File: src/rtl/neuron_mac.sv
// Multiply-accumulate neuron: N_INPUTS signed x*weight beats plus bias, optional ReLU, saturated output.
// Latency: result registered on the edge accepting the last beat; min period N_INPUTS+1 cycles per vector.
// Backpressure: in_ready drops while a result is held; held until out_valid && out_ready.
module neuron_mac #(
   parameter int DATA_W   = 8,
   parameter int N_INPUTS = 4,
   parameter int ACC_W    = 20,
   parameter int OUT_W    = 16
) (
   input  logic                       clk,
   input  logic                       rst,
   input  logic                       in_valid,
   output logic                       in_ready,
   input  logic signed [DATA_W-1:0]   x,
   input  logic signed [DATA_W-1:0]   weight,
   input  logic signed [2*DATA_W-1:0] bias,
   input  logic                       relu_en,
   output logic                       out_valid,
   input  logic                       out_ready,
   output logic signed [OUT_W-1:0]    out,
   output logic                       sat
);

   typedef enum logic {ACCUM, HOLD} state_t;

   localparam int CNT_W = (N_INPUTS > 1) ? $clog2(N_INPUTS) : 1;
   localparam logic [CNT_W-1:0] CNT_LAST = CNT_W'(N_INPUTS - 1);

   // Output range expressed at accumulator width so comparisons never truncate.
   localparam logic signed [ACC_W-1:0] OUT_MAX = {{(ACC_W-OUT_W+1){1'b0}}, {(OUT_W-1){1'b1}}};
   localparam logic signed [ACC_W-1:0] OUT_MIN = {{(ACC_W-OUT_W+1){1'b1}}, {(OUT_W-1){1'b0}}};

   state_t                     state, state_nxt;
   logic [CNT_W-1:0]           cnt;
   logic signed [ACC_W-1:0]    acc;
   logic                       relu_q;

   logic signed [2*DATA_W-1:0] prod;
   logic signed [ACC_W-1:0]    prod_ext, base, sum, act;
   logic                       accept, first_beat, last_beat, relu_eff;
   logic signed [OUT_W-1:0]    out_nxt;
   logic                       sat_nxt;

   // Handshake flags are pure state decodes: no path from in_valid/out_ready.
   assign in_ready  = (state == ACCUM);
   assign out_valid = (state == HOLD);

   assign accept     = in_valid && in_ready;
   assign first_beat = (cnt == '0);
   assign last_beat  = (cnt == CNT_LAST);

   // Full-precision signed product, then sign-extended into the accumulator.
   assign prod     = (2*DATA_W)'(x) * (2*DATA_W)'(weight);
   assign prod_ext = ACC_W'(prod);
   assign base     = first_beat ? ACC_W'(bias) : acc;
   assign sum      = base + prod_ext;

   // With a single-beat vector the first beat is also the last, so use live relu_en.
   assign relu_eff = first_beat ? relu_en : relu_q;

   // Activation and saturation of the final sum.
   always_comb begin
      act     = sum;
      out_nxt = '0;
      sat_nxt = 1'b0;
      if (relu_eff && sum < 0)
         act = '0;
      if (act > OUT_MAX) begin
         out_nxt = OUT_MAX[OUT_W-1:0];
         sat_nxt = 1'b1;
      end else if (act < OUT_MIN) begin
         out_nxt = OUT_MIN[OUT_W-1:0];
         sat_nxt = 1'b1;
      end else begin
         out_nxt = act[OUT_W-1:0];
      end
   end

   // State register.
   always_ff @(posedge clk or posedge rst) begin
      if (rst)
         state <= ACCUM;
      else
         state <= state_nxt;
   end

   // Next state: enter HOLD on the last beat, leave on output handshake.
   always_comb begin
      state_nxt = state;
      case (state)
         ACCUM: if (accept && last_beat) state_nxt = HOLD;
         HOLD:  if (out_ready)           state_nxt = ACCUM;
         default: state_nxt = ACCUM;
      endcase
   end

   // Beat counter, accumulator, latched ReLU select and registered result.
   always_ff @(posedge clk or posedge rst) begin
      if (rst) begin
         cnt    <= '0;
         acc    <= '0;
         relu_q <= 1'b0;
         out    <= '0;
         sat    <= 1'b0;
      end else if (accept) begin
         acc <= sum;
         if (first_beat)
            relu_q <= relu_en;
         if (last_beat) begin
            cnt <= '0;
            out <= out_nxt;
            sat <= sat_nxt;
         end else begin
            cnt <= cnt + CNT_W'(1);
         end
      end
   end

endmodule

File: config.mk
export PLATFORM = ihp-sg13g2
export DESIGN_NAME = neuron_mac
export DESIGN_NICKNAME = d
export VERILOG_FILES = /design/src/rtl/neuron_mac.sv
export SDC_FILE = /design/constraint.sdc
export NUM_CORES = 1
export LEC_CHECK = 0
export ABC_CLOCK_PERIOD_IN_PS = 3740
export BUFFER_PORTS_ARGS = -buffer_cell sg13g2_buf_4
export CAP_MARGIN = 10
export CORE_MARGIN = 22
export CORE_UTILIZATION = 40
export DETAILED_ROUTE_END_ITERATION = 10
export PLACE_DENSITY = 0.66
export SYNTH_ARGS = -nofsm -noshare
export SYNTH_HDL_FRONTEND = slang
export SYNTH_SLANG_ARGS = --single-unit
File: constraint.sdc
create_clock -name clk -period 3.74 [get_ports clk]
set_clock_uncertainty 0.05 [all_clocks]
set_input_delay 0.748 -clock clk [delete_from_list [all_inputs] [get_ports clk]]
set_output_delay 0.748 -clock clk [all_outputs]
set_load 0.01 [all_outputs]
======== Word level (Yosys, flattened, before mapping) ========
Index checks and enable logic that the tools add are counted.
storage, ports and cells
  register bits ........................... 41
  bits in latches ......................... 0
  memory bits (writable) .................. 0
  memory bits (read-only) ................. 0
  input port bits ......................... 37
  output and inout bits ................... 19
  logic and storage cells ................. 30
  memories ................................ 0
cells by class
  add/subtract/negate cells ............... 2
  $mul .................................... 1
  div/mod/pow operators ................... 0
  $lt $le $gt $ge ......................... 3
  eq/ne operators ......................... 1
  shifts and indexed selects .............. 0
  mux-type cells .......................... 11
  bitwise logic cells ..................... 1
  reductions and logical operators ........ 5
operators by type and width
  operator                count
  $mux W20                2
  $mux W16                2
  $add A20 B16 Y20        1
  $gt A20 B16 Y1 const B  1
  $lt A20 B1 Y1 const B   1
  $lt A20 B16 Y1 const B  1
  $mul A8 B8 Y16          1
  $mux W1                 5
  $logic_and A1 B1 Y1     3
  $add A2 B1 Y2 const B   1
  $eq A2 B2 Y1 const B    1
  $logic_not A2 Y1        1
  $mux W2                 1
  $pmux W1 S2             1
  $reduce_and A2 Y1       1
  $not A1 Y1              1

======== Longest topological paths before layout ========
Gate-level depths: netlist (run 1).
  depth after elaboration ................. 9
  mapped depth ............................ 25
  depth with buffers taken out ............ 17

======== Worst setup path before layout (run 1) ========
Ideal clock, no wire load.
  path type ............................... input to register
  start point ............................. in weight[4]
  end point ............................... reg out[5]
  setup time .............................. 126 ps
  arrival time ............................ 3399 ps
  required time ........................... 3564 ps
  slack ................................... 165 ps
  cell stages on the path ................. 22
  path buffers ............................ 5
  cells stage by stage .................... buf_4 > o21ai_1 > a21o_1 > buf_2 > buf_4 > xnor2_1 > xor2_1 > xnor2_1 > xnor2_1 > xnor2_1 > xnor2_1 > xnor2_1 > mux2_1 > a221oi_1 > o21ai_1 > a221oi_1 > or3_2 > nand4_1 > nand3b_1 > buf_8 > buf_8 > nand3_1
between the ends
  cells in the longest elaborated chain, start to end .. 8
  elaborated cells on any way between the ends .. 9
  those cells by class .................... add/sub: 1; mul: 1; order compare: 3; mux: 3; reduce/logical: 1
ends and longest elaborated chain
  what                  RTL line  RTL
  from (decl)           15        input logic signed [DATA_W-1:0] weight,
  $mul A8 B8 Y16 *      53        assign prod = (2*DATA_W)'(x) * (2*DATA_W)'(weight);
  $add A20 B16 Y20 *    56        assign sum = base + prod_ext;
  $lt A20 B1 Y1         66        if (relu_eff && sum < 0)
  $logic_and A1 B1 Y1   66
  $mux W20 *            66
  $lt A20 B16 Y1        71        end else if (act < OUT_MIN) begin
  $mux W16              71
  $mux W16 *            68        if (act > OUT_MAX) begin
  to (signal assigned)  111       out <= out_nxt;
  to (decl)             20        output logic signed [OUT_W-1:0] out,
Every way passes the cells marked *; elsewhere a longest branch is shown, timed or not.
A chain may end at the register's enable or synchronous reset.

======== Worst setup path in the final report (run 1) ========
  start point ............................. in x[4]
  end point ............................... reg out[13]
between the ends
  cells in the longest elaborated chain, start to end .. 8
  elaborated cells on any way between the ends .. 9
  those cells by class .................... add/sub: 1; mul: 1; order compare: 3; mux: 3; reduce/logical: 1
ends and longest elaborated chain
  what                 RTL line  RTL
  from (decl)          14        input logic signed [DATA_W-1:0] x,
  $mul A8 B8 Y16 *     53
  $add A20 B16 Y20 *   56
  $lt A20 B1 Y1        66
  $logic_and A1 B1 Y1  66
  $mux W20 *           66
  $lt A20 B16 Y1       71
  $mux W16             71
  $mux W16 *           68
Marked as above.

==> impl_results.md, run 1 <==
- Status: complete, no violations
- Root buffer cell: buf_8
- Post-Syn Area: 13500 sq um
- Tmin final: 3.63 ns
- Vias in the first global route: 8280
- Yosys Warn Count: 1
- CP max stage cell: xnor2_1
- Setup crit start kind: input port
- Global-route wire length before repair: 48600 um
- CTS tree: done
- Top-area cell type share of the netlist area: 14.9%
- Area contributors post-synth: dfrbpq_1 15%, xnor2_1 13%, o21ai_1 8.1%
- Die W: 228 um
- Hold WC Path Type: reg -> reg
- Fin. Hold Viols: 0
- CTS sink cnt: 41
- Crit path largest cell delay: 0.16 ns
- Main synth FF type: dfrbpq_1
- GR Util All Layers: 7.54%
- Max FO, Critical Path: 8
- Post-route ant nets: 0
- Cell Rows: 48
- Fin. max-slew vios: 0
- CP cell instances: buf_4 > buf_4 > nand2_1 > xnor2_1 > xnor2_1 > xnor2_1 > xnor2_1 > buf_1 > o21ai_1 > xor2_1 > xnor2_1 > buf_1 > a22oi_1 > a21o_1 > nor4_1 > a221oi_1 > buf_2 > o21ai_1 > xor2_1 > nand4_1 > nand3b_1 > buf_1 > nand4_1
- Taps Inserted: 0
- Final worst-path cycle share: 96.9%
- Initial DRC count: 418
- Io pins: 56
- Slew headroom: 88.6%
- I/O Buffers: 55
- Max-cap violations: 0
- Ratio of cells with drive above 1 in the final layout: 13.4%
- CP required: 3.71 ns
- Worst-path clk slew: 0.03 ns
- Worst Tran Pin Value: 0.287 ns
- Routed WL per cell: 20.0 um
- Crit path kind: in -> reg
- Total routed wirelength: 29900 um
- Worst Setup End Kind: flip-flop
- Total number of vias: 8655
- Cell count after synthesis: 1135
- Chip Height: 228 um
- Most Frequent Cell on Critical Path: xnor2_1
- Placed wire-length estimate: 25100 um
- Initial Utilization: 40.6%
- Reg2reg setup slack: 0.18 ns
- Layout area overhead: 26.4%
- DRT Pass-1 Iters: 4
- DP Area: 16000 sq um
- Initial antenna violation count: 0
- GRT Residual Overflow: 0
- Antenna cells: 0
- Largest net degree at the start of global routing: 9
- Gpl congestion: 0.509
- Bufs on Longest Clock Path: 2
- Max-fanout violation count: 0
- Seq cells post-synth: 41
- DRC: 0
- Critical path data arrival time: 3.60 ns
- Final Cell Area: 17100 sq um
- Post-Syn Nets: 1172
- Mean cell area of the mapped netlist: 11.9 sq um
- Htree depth: 3
- CTS buffer count: 9
- Final #Nets: 1529
- Via-per-instance ratio: 5.78
- Largest area contributor in the netlist: dfrbpq_1
- Sequential fraction of the synthesis area: 14.9%
- Endpoints failing setup: 0
- Full die area: 51900 sq um
- Setup TNS Final: 0 ns
- Core box area: 33300 sq um
- Skew-Pair Late Insertion Delay: 0.17 ns
- RSZ-0062 raised after global routing: true
- Max Fclk: 276 MHz
- Post-synth cell types: 39
## final cells by class
| class | count | area [sq um] |
|---|---|---|
| Timing Repair Buffer | 439 | 4280 |
| Clock inverter | 7 | 38.1 |
| Fill cell | 2051 | 16200 |
| Clock buffer | 9 | 212 |
| Inverter | 33 | 181 |
| Sequential cell | 41 | 2010 |
| Multi-Input combinational cell | 968 | 10400 |
## logic make-up (layout without fill, tap and decap cells)
family                    count (synthesis)  after routing  synth area share [%]
and+or+nand+nor                         460            460                  29.5
AOI/OAI and AO/OA                       293            293                  22.1
xor gates and xnor gates                182            182                  19.5
buffers and inverters                   126            488                  9.48
DFF                                      41             41                  14.9
muxes                                    33             33                  4.52
## through the flow
stage | worst slack (ns) | instances | hold WS (ns) | utilization, %
2_1_floorplan | 0.165 | 1135 | 0.212 | -
3_3_place_gp | -0.0465 | 1428 | 0.220 | 48.1
3_5_place_dp | -0.104 | 1428 | 0.228 | 48.1
4_1_cts | 0.0659 | 1444 | 0.234 | 48.9
5_1_grt | -0.119 | 1497 | 0.241 | 51.4
6_report | 0.114 | 1497 | 0.235 | 51.4
## final timing paths
kind,start,endpoint,cells after the start
max,x[4],out[13],23
min,acc[5],acc[5],2
max reg2reg,cnt[0],out[13],22
min reg2reg,acc[5],acc[5],2
max in group asynchronous,rst,acc[6],4
min in group asynchronous,rst,out_valid,2
## cell usage after synthesis (2+ instances only)
cell type	count
nand2_1	149
xnor2_1	124
o21ai_1	120
nor2_1	92
a21oi_1	70
xor2_1	58
a21o_1	43
a22oi_1	43
dfrbpq_1	41
nand3_1	36
buf_1	34
inv_1	33
and2_1	26
buf_2	26
mux2_1	26
nand4_1	23
nand2b_1	22
buf_4	19
nor2b_1	19
or2_1	17
a221oi_1	16
nor3_1	16
buf_8	12
nand3b_1	12
nor4_1	10
and3_1	9
mux2_2	7
or2_2	7
and4_1	5
or3_1	4
or4_1	4
nor2_2	3
nand2_2	2
or3_2	2
## sequential cells by signal, indices dropped and copies added (netlist names)
name       count
relu_q         1
out_valid      1
cnt            2
out           16
acc           20
sat            1
## cell usage in the layout (no fill, tap or decap), types with 6 or more instances in the layout
master,count
a21oi_1,65
mux2_1,25
nor4_1,6
nor2b_1,17
o21ai_1,120
nand2b_1,20
buf_1,302
xor2_1,58
nand2_2,11
buf_8,35
a22oi_1,43
xnor2_1,124
nand3_1,36
and2_1,24
a221oi_1,16
nor3_1,15
buf_2,54
dfrbpq_1,41
nand2_1,140
and3_1,8
mux2_2,8
nand4_1,23
or2_2,7
a21o_1,42
nand3b_1,12
or2_1,17
nor2_1,90
inv_1,39
buf_4,52
a21oi_2,6
## routing by layer
metal | vias to the layer above | global-route usage, % | routed length [um]
Metal2 | 3834 | 20.1 | 16700
Metal1 | 4633 | - | -
Metal4 | 0 | 0.0683 | 1150
Metal5 | - | 0 | 0
Metal3 | 188 | 11.1 | 12100
## worst max-delay path, delay by kind of cell
family	cells	cell delay, ns
simple gates	5	0.60
compound gates	5	0.60
xor+xnor	7	0.99
buf+inv	6	0.66
## repair_timing
item                       4_1_cts  5_1_grt
hold endpoints to repair         0        0
setup buffers                    0       53
setup endpoints to repair        0       18
hold buffers                     0        0
gates resized for setup          0       81
Power of run 1 is not shown: default switching activity piles up to over one toggle a cycle in this logic, so the estimate is an artifact.
==> run 2: changes to the inputs <==
--- a/config.mk
+++ b/config.mk
@@ -12,5 +12,5 @@
 export CORE_UTILIZATION = 40
 export DETAILED_ROUTE_END_ITERATION = 10
-export PLACE_DENSITY = 0.66
+export SLEW_MARGIN = 20
 export SYNTH_ARGS = -nofsm -noshare
 export SYNTH_HDL_FRONTEND = slang
==> constraint.sdc (replaced) <==
create_clock -name clk -period 3.74 [get_ports clk]
set_clock_uncertainty 0.05 [all_clocks]
set_input_delay 0.187 -clock clk [delete_from_list [all_inputs] [get_ports clk]]
set_output_delay 0.187 -clock clk [all_outputs]
set_load 0.01 [all_outputs]
==> run 2 against run 1 <==
  * Highest routed layer unchanged
  * Via count decreased by 10%
  * Fmax up 4.6%
  * Worst hold slack worse by 0.12 ns
  * Register-to-register slack better by 0.09 ns
==> impl_results.md, run 2 (synthesis gave the netlist of run 1 again) <==
- Status: complete, no violations (unchanged)
- DRT Pass-1 Iters: 4 (unchanged)
- Biggest regs: acc: 20 flops, out: 16 flops, cnt: 2 flops (unchanged)
- Root buffer cell: buf_8 (unchanged)
- FILL cells: 2176 (was 2051)
- Setup crit start kind: flip-flop (was input port)
- Via-per-instance ratio: 6.29 (was 5.78)
- Antenna cells: 0 (unchanged)
- Fin. Hold Viols: 0 (unchanged)
- Hold WC Path Type: in -> reg (was reg -> reg)
- Crit path kind: reg -> reg (was in -> reg)
- Post-route ant nets: 0 (unchanged)
- Fin. max-slew vios: 0 (unchanged)
- Critical path data arrival time: 3.46 ns (was 3.60 ns)
- Max FO, Critical Path: 8 (unchanged)
- Ratio of cells with drive above 1 in the final layout: 8.75% (was 13.4%)
- Taps Inserted: 0 (unchanged)
- Total number of vias: 7764 (was 8655)
- Routed Metal3 length: 11900 um (was 12100 um)
- Vias in the first global route: 7416 (was 8280)
- GRT Residual Overflow: 0 (unchanged)
- Max-fanout violation count: 0 (unchanged)
- Full die area: 51900 sq um (unchanged)
- Largest Register: acc (unchanged)
- Max-cap violations: 0 (unchanged)
- Most common cell after layout, fill and taps aside: nand2_1 (was buf_1)
- Placed wire-length estimate: 23500 um (was 25100 um)
- Io pins: 56 (unchanged)
- Layout area overhead: 6.61% (was 26.4%)
- Worst Tran Pin Value: 0.372 ns (was 0.287 ns)
- DRC: 0 (unchanged)
- Core box area: 33300 sq um (unchanged)
- Tmin final: 3.47 ns (was 3.63 ns)
- GR Util All Layers: 7.01% (was 7.54%)
- Htree depth: 3 (unchanged)
- Initial antenna violation count: 0 (unchanged)
- Gpl congestion: 0.492 (was 0.509)
- Bufs on Longest Clock Path: 2 (unchanged)
- Register area: 2010 sq um (unchanged)
- Endpoints failing setup: 0 (unchanged)
- Chip Height: 228 um (unchanged)
- Die W: 228 um (unchanged)
- Post-CTS Hold Fix Bufs: 0 (unchanged)
- CTS buffer count: 9 (unchanged)
- Total routed wirelength: 28000 um (was 29900 um)
- Metal2 WL: 15300 um (was 16700 um)
- Worst Setup End Kind: flip-flop (unchanged)
- Cell Rows: 48 (unchanged)
- Worst-path clk slew: 0.03 ns (about the same)
- Largest net degree at the start of global routing: 9 (unchanged)
- Initial DRC count: 399 (was 418)
- Final #Nets: 1266 (was 1529)
- CTS sink cnt: 41 (unchanged)
- Commonest non-fill, non-tap cells in the layout: 149 x nand2_1, 124 x xnor2_1, 120 x o21ai_1 (was 302 x buf_1, 140 x nand2_1, 124 x xnor2_1)
- Global-route wire length before repair: 44500 um (was 48600 um)
- Setup TNS Final: 0 ns (unchanged)
- Final worst-path cycle share: 92.7% (was 96.9%)
- Initial Utilization: 40.6% (unchanged)
- Max Fclk: 288 MHz (was 276 MHz)
- Multi-input logic area: 10200 sq um (was 10400 sq um)
- CP required: 3.73 ns (was 3.71 ns)
- Metal4 wire len: 844 um (was 1150 um)
- Skew-Pair Late Insertion Delay: 0.17 ns (about the same)
- CTS tree: done (unchanged)
- Routed WL per cell: 22.7 um (was 20.0 um)
- Max FFs per register: 20 (unchanged)
- Slew headroom: 85.2% (was 88.6%)
- I/O Buffers: 55 (unchanged)
==> run 2: cell types whose count changed in the layout (fill, tap and decap cells not counted), moves of 7 or more <==
cell	delta
buf_1	-194
buf_2	-45
buf_8	-26
nand2_1	+9
nand2_2	-9
buf_4	+7
==> run 2: layout make-up <==
class	count	share of cell area [%]
clock inverters	7	0.264
inverters	33	1.25
clock buffers	9	1.47
repair buffers	176	12.0
multi-input cells	968	71.1
flip-flops and latches	41	13.9
==> run 2: worst paths after layout <==
check,slack [ns],cells past startpoint,start,end
setup / recovery,0.27,22,cnt[0],out[4]
hold / removal,0.11,2,out_ready,out_valid
setup reg to reg,0.27,22,cnt[0],out[4]
hold reg to reg,0.23,2,acc[2],acc[2]
max in group asynchronous,2.76,4,rst,acc[4]
min in group asynchronous,0.33,2,rst,relu_q
==> run 2: critical path: stages, from the launching register on <==
cell and delay [ns]:
dfrbpq_1 0.22, nor2_2 0.15, buf_4 0.16, buf_1 0.13, mux2_2 0.26, xnor2_1 0.15
xor2_1 0.16, nand3_1 0.13, a21oi_1 0.15, nor2_1 0.08, xnor2_1 0.15, o21ai_1 0.14
a21o_1 0.16, nor4_1 0.16, a221oi_1 0.07, buf_2 0.12, o21ai_1 0.12, xor2_1 0.20
nand4_1 0.14, nand3b_1 0.08, buf_4 0.11, buf_1 0.15, nand3_1 0.09
==> run 2: repair_timing <==
| item | 4_1_cts | 5_1_grt |
|---|---|---|
| setup buffers | 0 | 29 |
| setup endpoints to repair | 0 | 17 |
| gates resized for setup | 0 | 8 |
==> run 2: stage by stage <==
stage	instances	instance area [sq um]	setup WS (ns)	utilization (%)	hold slack (ns)
floorplan	1135	13500	0.660	-	0.211
global placement	1189	13900	0.200	41.8	0.222
detailed placement	1189	13900	0.0997	41.8	0.226
CTS	1205	14200	0.0918	42.5	0.0983
global route	1234	14400	-0.0206	43.3	0.0988
finish	1234	14400	0.273	43.3	0.111
==> run 2: routing by layer <==
metal	GRT usage, %	vias to the layer above	part of all wire [%]
Metal4	0.111	0	3.0
Metal2	18.1	3506	55
Metal3	10.7	158	42
Metal1	-	4100	-
Metal5	0	-	0
Power of run 2 is left out for the same reason.
==> run 3: changes to the inputs <==
Settings changed: ABC_CLOCK_PERIOD_IN_PS 3740 to 3500.
Clock period 3.74 ns to 3.5 ns, I/O delays scaled along.
==> run 3 against run 2 <==
  * Sequential cell count stayed put
  * First-iteration DRC count fell by 1.0%
  * Final area grew 3.3%
  * Fmax up 5.7%
  * Via count rose by 1.2%
  * Critical path type unchanged
==> impl_results.md, run 3 (synthesis gave the netlist of run 1 again) <==
- Largest net degree at the start of global routing: 9 (unchanged)
- Initial Utilization: 40.6% (unchanged)
- Final std cells w/o fill: 1283 (was 1234)
- Initial DRC count: 395 (was 399)
- GRT Residual Overflow: 0 (unchanged)
- Biggest regs: acc: 20 flops, out: 16 flops, cnt: 2 flops (unchanged)
- CP cell instances: nor2_2 > buf_2 > mux2_2 > xnor2_1 > xnor2_1 > xnor2_1 > xnor2_1 > buf_2 > buf_1 > xor2_1 > or4_2 > nand3b_1 > a22oi_1 > nor4_2 > a221oi_1 > buf_2 > o21ai_1 > nand3_1 > xor2_1 > buf_2 > buf_2 > or4_1 > nand3_1 (was nor2_2 > buf_4 > buf_1 > mux2_2 > xnor2_1 > xor2_1 > nand3_1 > a21oi_1 > nor2_1 > xnor2_1 > o21ai_1 > a21o_1 > nor4_1 > a221oi_1 > buf_2 > o21ai_1 > xor2_1 > nand4_1 > nand3b_1 > buf_4 > buf_1 > nand3_1)
- Ratio of cells with drive above 1 in the final layout: 10.4% (was 8.75%)
- RR Startpoint: cnt[1] (was cnt[0])
- Post-route ant nets: 0 (unchanged)
- Fin. max-slew vios: 0 (unchanged)
- CTS buffer count: 9 (unchanged)
- Total routed wirelength: 28000 um (about the same)
- Routed WL per cell: 21.8 um (was 22.7 um)
- Most common cell after layout, fill and taps aside: nand2_1 (unchanged)
- Cell Rows: 48 (unchanged)
- Die W: 228 um (unchanged)
- Largest Register: acc (unchanged)
- CTS sink cnt: 41 (unchanged)
- R2R depth: 23 (was 22)
- Final core utilization: 44.7% (was 43.3%)
- Final #Nets: 1315 (was 1266)
- I/O Buffers: 55 (unchanged)
- Initial antenna violation count: 0 (unchanged)
- Max FO, Critical Path: 7 (was 8)
- Core box area: 33300 sq um (unchanged)
- Max-cap violations: 0 (unchanged)
- Chip Height: 228 um (unchanged)
- Total number of vias: 7856 (was 7764)
- Taps Inserted: 0 (unchanged)
- Placed wire-length estimate: 23500 um (about the same)
- Full die area: 51900 sq um (unchanged)
- Tmin final: 3.28 ns (was 3.47 ns)
- Skew-Pair Late Insertion Delay: 0.17 ns (about the same)
- Most Frequent Cell on Critical Path: buf_2
- Reg2reg setup slack: 0.22 ns (was 0.27 ns)
- Metal2 WL: 15500 um (was 15300 um)
- Root buffer cell: buf_8 (unchanged)
- Max-fanout violation count: 0 (unchanged)
- DRC: 0 (unchanged)
- Worst Setup End Kind: flip-flop (unchanged)
- Crit path kind: reg -> reg (unchanged)
- Io pins: 56 (unchanged)
- Status: complete, no violations (unchanged)
- Critical path data arrival time: 3.28 ns (was 3.46 ns)
- Htree depth: 3 (unchanged)
- Routed Metal3 length: 12000 um (was 11900 um)
- HP Start: out_ready (unchanged)
- Vias in the first global route: 7487 (was 7416)
- CP max stage cell: or4_2 (was mux2_2)
- Reg2reg end: sat (was out[4])
- Worst-path clk slew: 0.03 ns (about the same)
- Hold WC Path Type: in -> reg (unchanged)
- Global-route wire length before repair: 44300 um (was 44500 um)
- Worst Tran Pin Value: 0.362 ns (was 0.372 ns)
- Gpl congestion: 0.497 (was 0.492)
- Metal4 wire len: 569 um (was 844 um)
- Via-per-instance ratio: 6.12 (was 6.29)
- Final worst-path cycle share: 93.7% (was 92.7%)
- Slew headroom: 85.6% (was 85.2%)
- Bufs on Longest Clock Path: 2 (unchanged)
- CTS tree: done (unchanged)
- Antenna cells: 0 (unchanged)
- Crit path largest cell delay: 0.27 ns (was 0.26 ns)
- Max FFs per register: 20 (unchanged)
- DRT Pass-1 Iters: 4 (unchanged)
- Hold Crit Depth: 2 (unchanged)
- Post-CTS Hold Fix Bufs: 0 (unchanged)
- Setup crit start kind: flip-flop (unchanged)
- Max Fclk: 305 MHz (was 288 MHz)
- Fin. Hold Viols: 0 (unchanged)
- CP required: 3.50 ns (was 3.73 ns)
- Cell Count Post-Placement: 1223 (was 1189)
- Endpoints failing setup: 0 (unchanged)
- Layout area overhead: 10.1% (was 6.61%)
- Commonest non-fill, non-tap cells in the layout: 148 x nand2_1, 140 x buf_1, 124 x xnor2_1 (was 149 x nand2_1, 124 x xnor2_1, 120 x o21ai_1)
- GR Util All Layers: 6.92% (was 7.01%)
- Worst hold path endpoint: out_valid (unchanged)
[run 3: what timing repair did]
item	in CTS	in global routing
setup buffers	2	42
endpoints found under the setup margin	2	18
pin swaps	1	41
cloned	0	0
gates resized for setup	1	20
[run 3: per-stage QoR]
step	setup slack, ns	TNS (ns)	hold WS (ns)	instance area [sq um]
global route	-0.0282	-0.119	0.0873	14900
global placement	0.0405	0	0.223	14200
floorplan	0.420	0	0.199	13500
detailed placement	0.00141	0	0.227	14200
CTS	0.0153	0	0.0928	14500
finish	0.220	0	0.0967	14900
[run 3: worst max path at each step]
stage,startpoint,endpoint,cells after the start,slack (ns)
global route,cnt[1],out[14],21,-0.03
floorplan,cnt[0],out[5],22,0.42
global placement,cnt[0],out[0],19,0.04
finish,cnt[1],sat,23,0.22
detailed placement,cnt[0],sat,22,0.001
CTS,cnt[0],out[14],20,0.02
[run 3: cell type report]
| class | instances | area [sq um] |
|---|---|---|
| Clock buffer | 9 | 212 |
| Clock inverter | 7 | 38.1 |
| Fill cell | 2153 | 18400 |
| Inverter | 33 | 180 |
| Multi-Input combinational cell | 968 | 10300 |
| Sequential cell | 41 | 2010 |
| Timing Repair Buffer | 225 | 2140 |
[run 3: layer usage]
layer / up-vias / global-route usage [%] / part of all wire [%]
Metal3: 127 / 10.6 / 43
Metal2: 3523 / 17.9 / 55
Metal4: 0 / 0 / 2.0
Metal1: 4206 / - / -
Metal5: - / 0 / 0
[run 3: worst max-delay path: cells and delay by family, from the launching register on]
kind / cells / cell delay (ns)
AND/OR/NAND/NOR: 7 / 1.02
XOR/XNOR: 6 / 0.71
multiplexers: 1 / 0.21
buffers and inverters: 6 / 0.62
flip-flops: 1 / 0.20
AO/OA/AOI/OAI: 3 / 0.32
Power of run 3 is left out for the same reason.
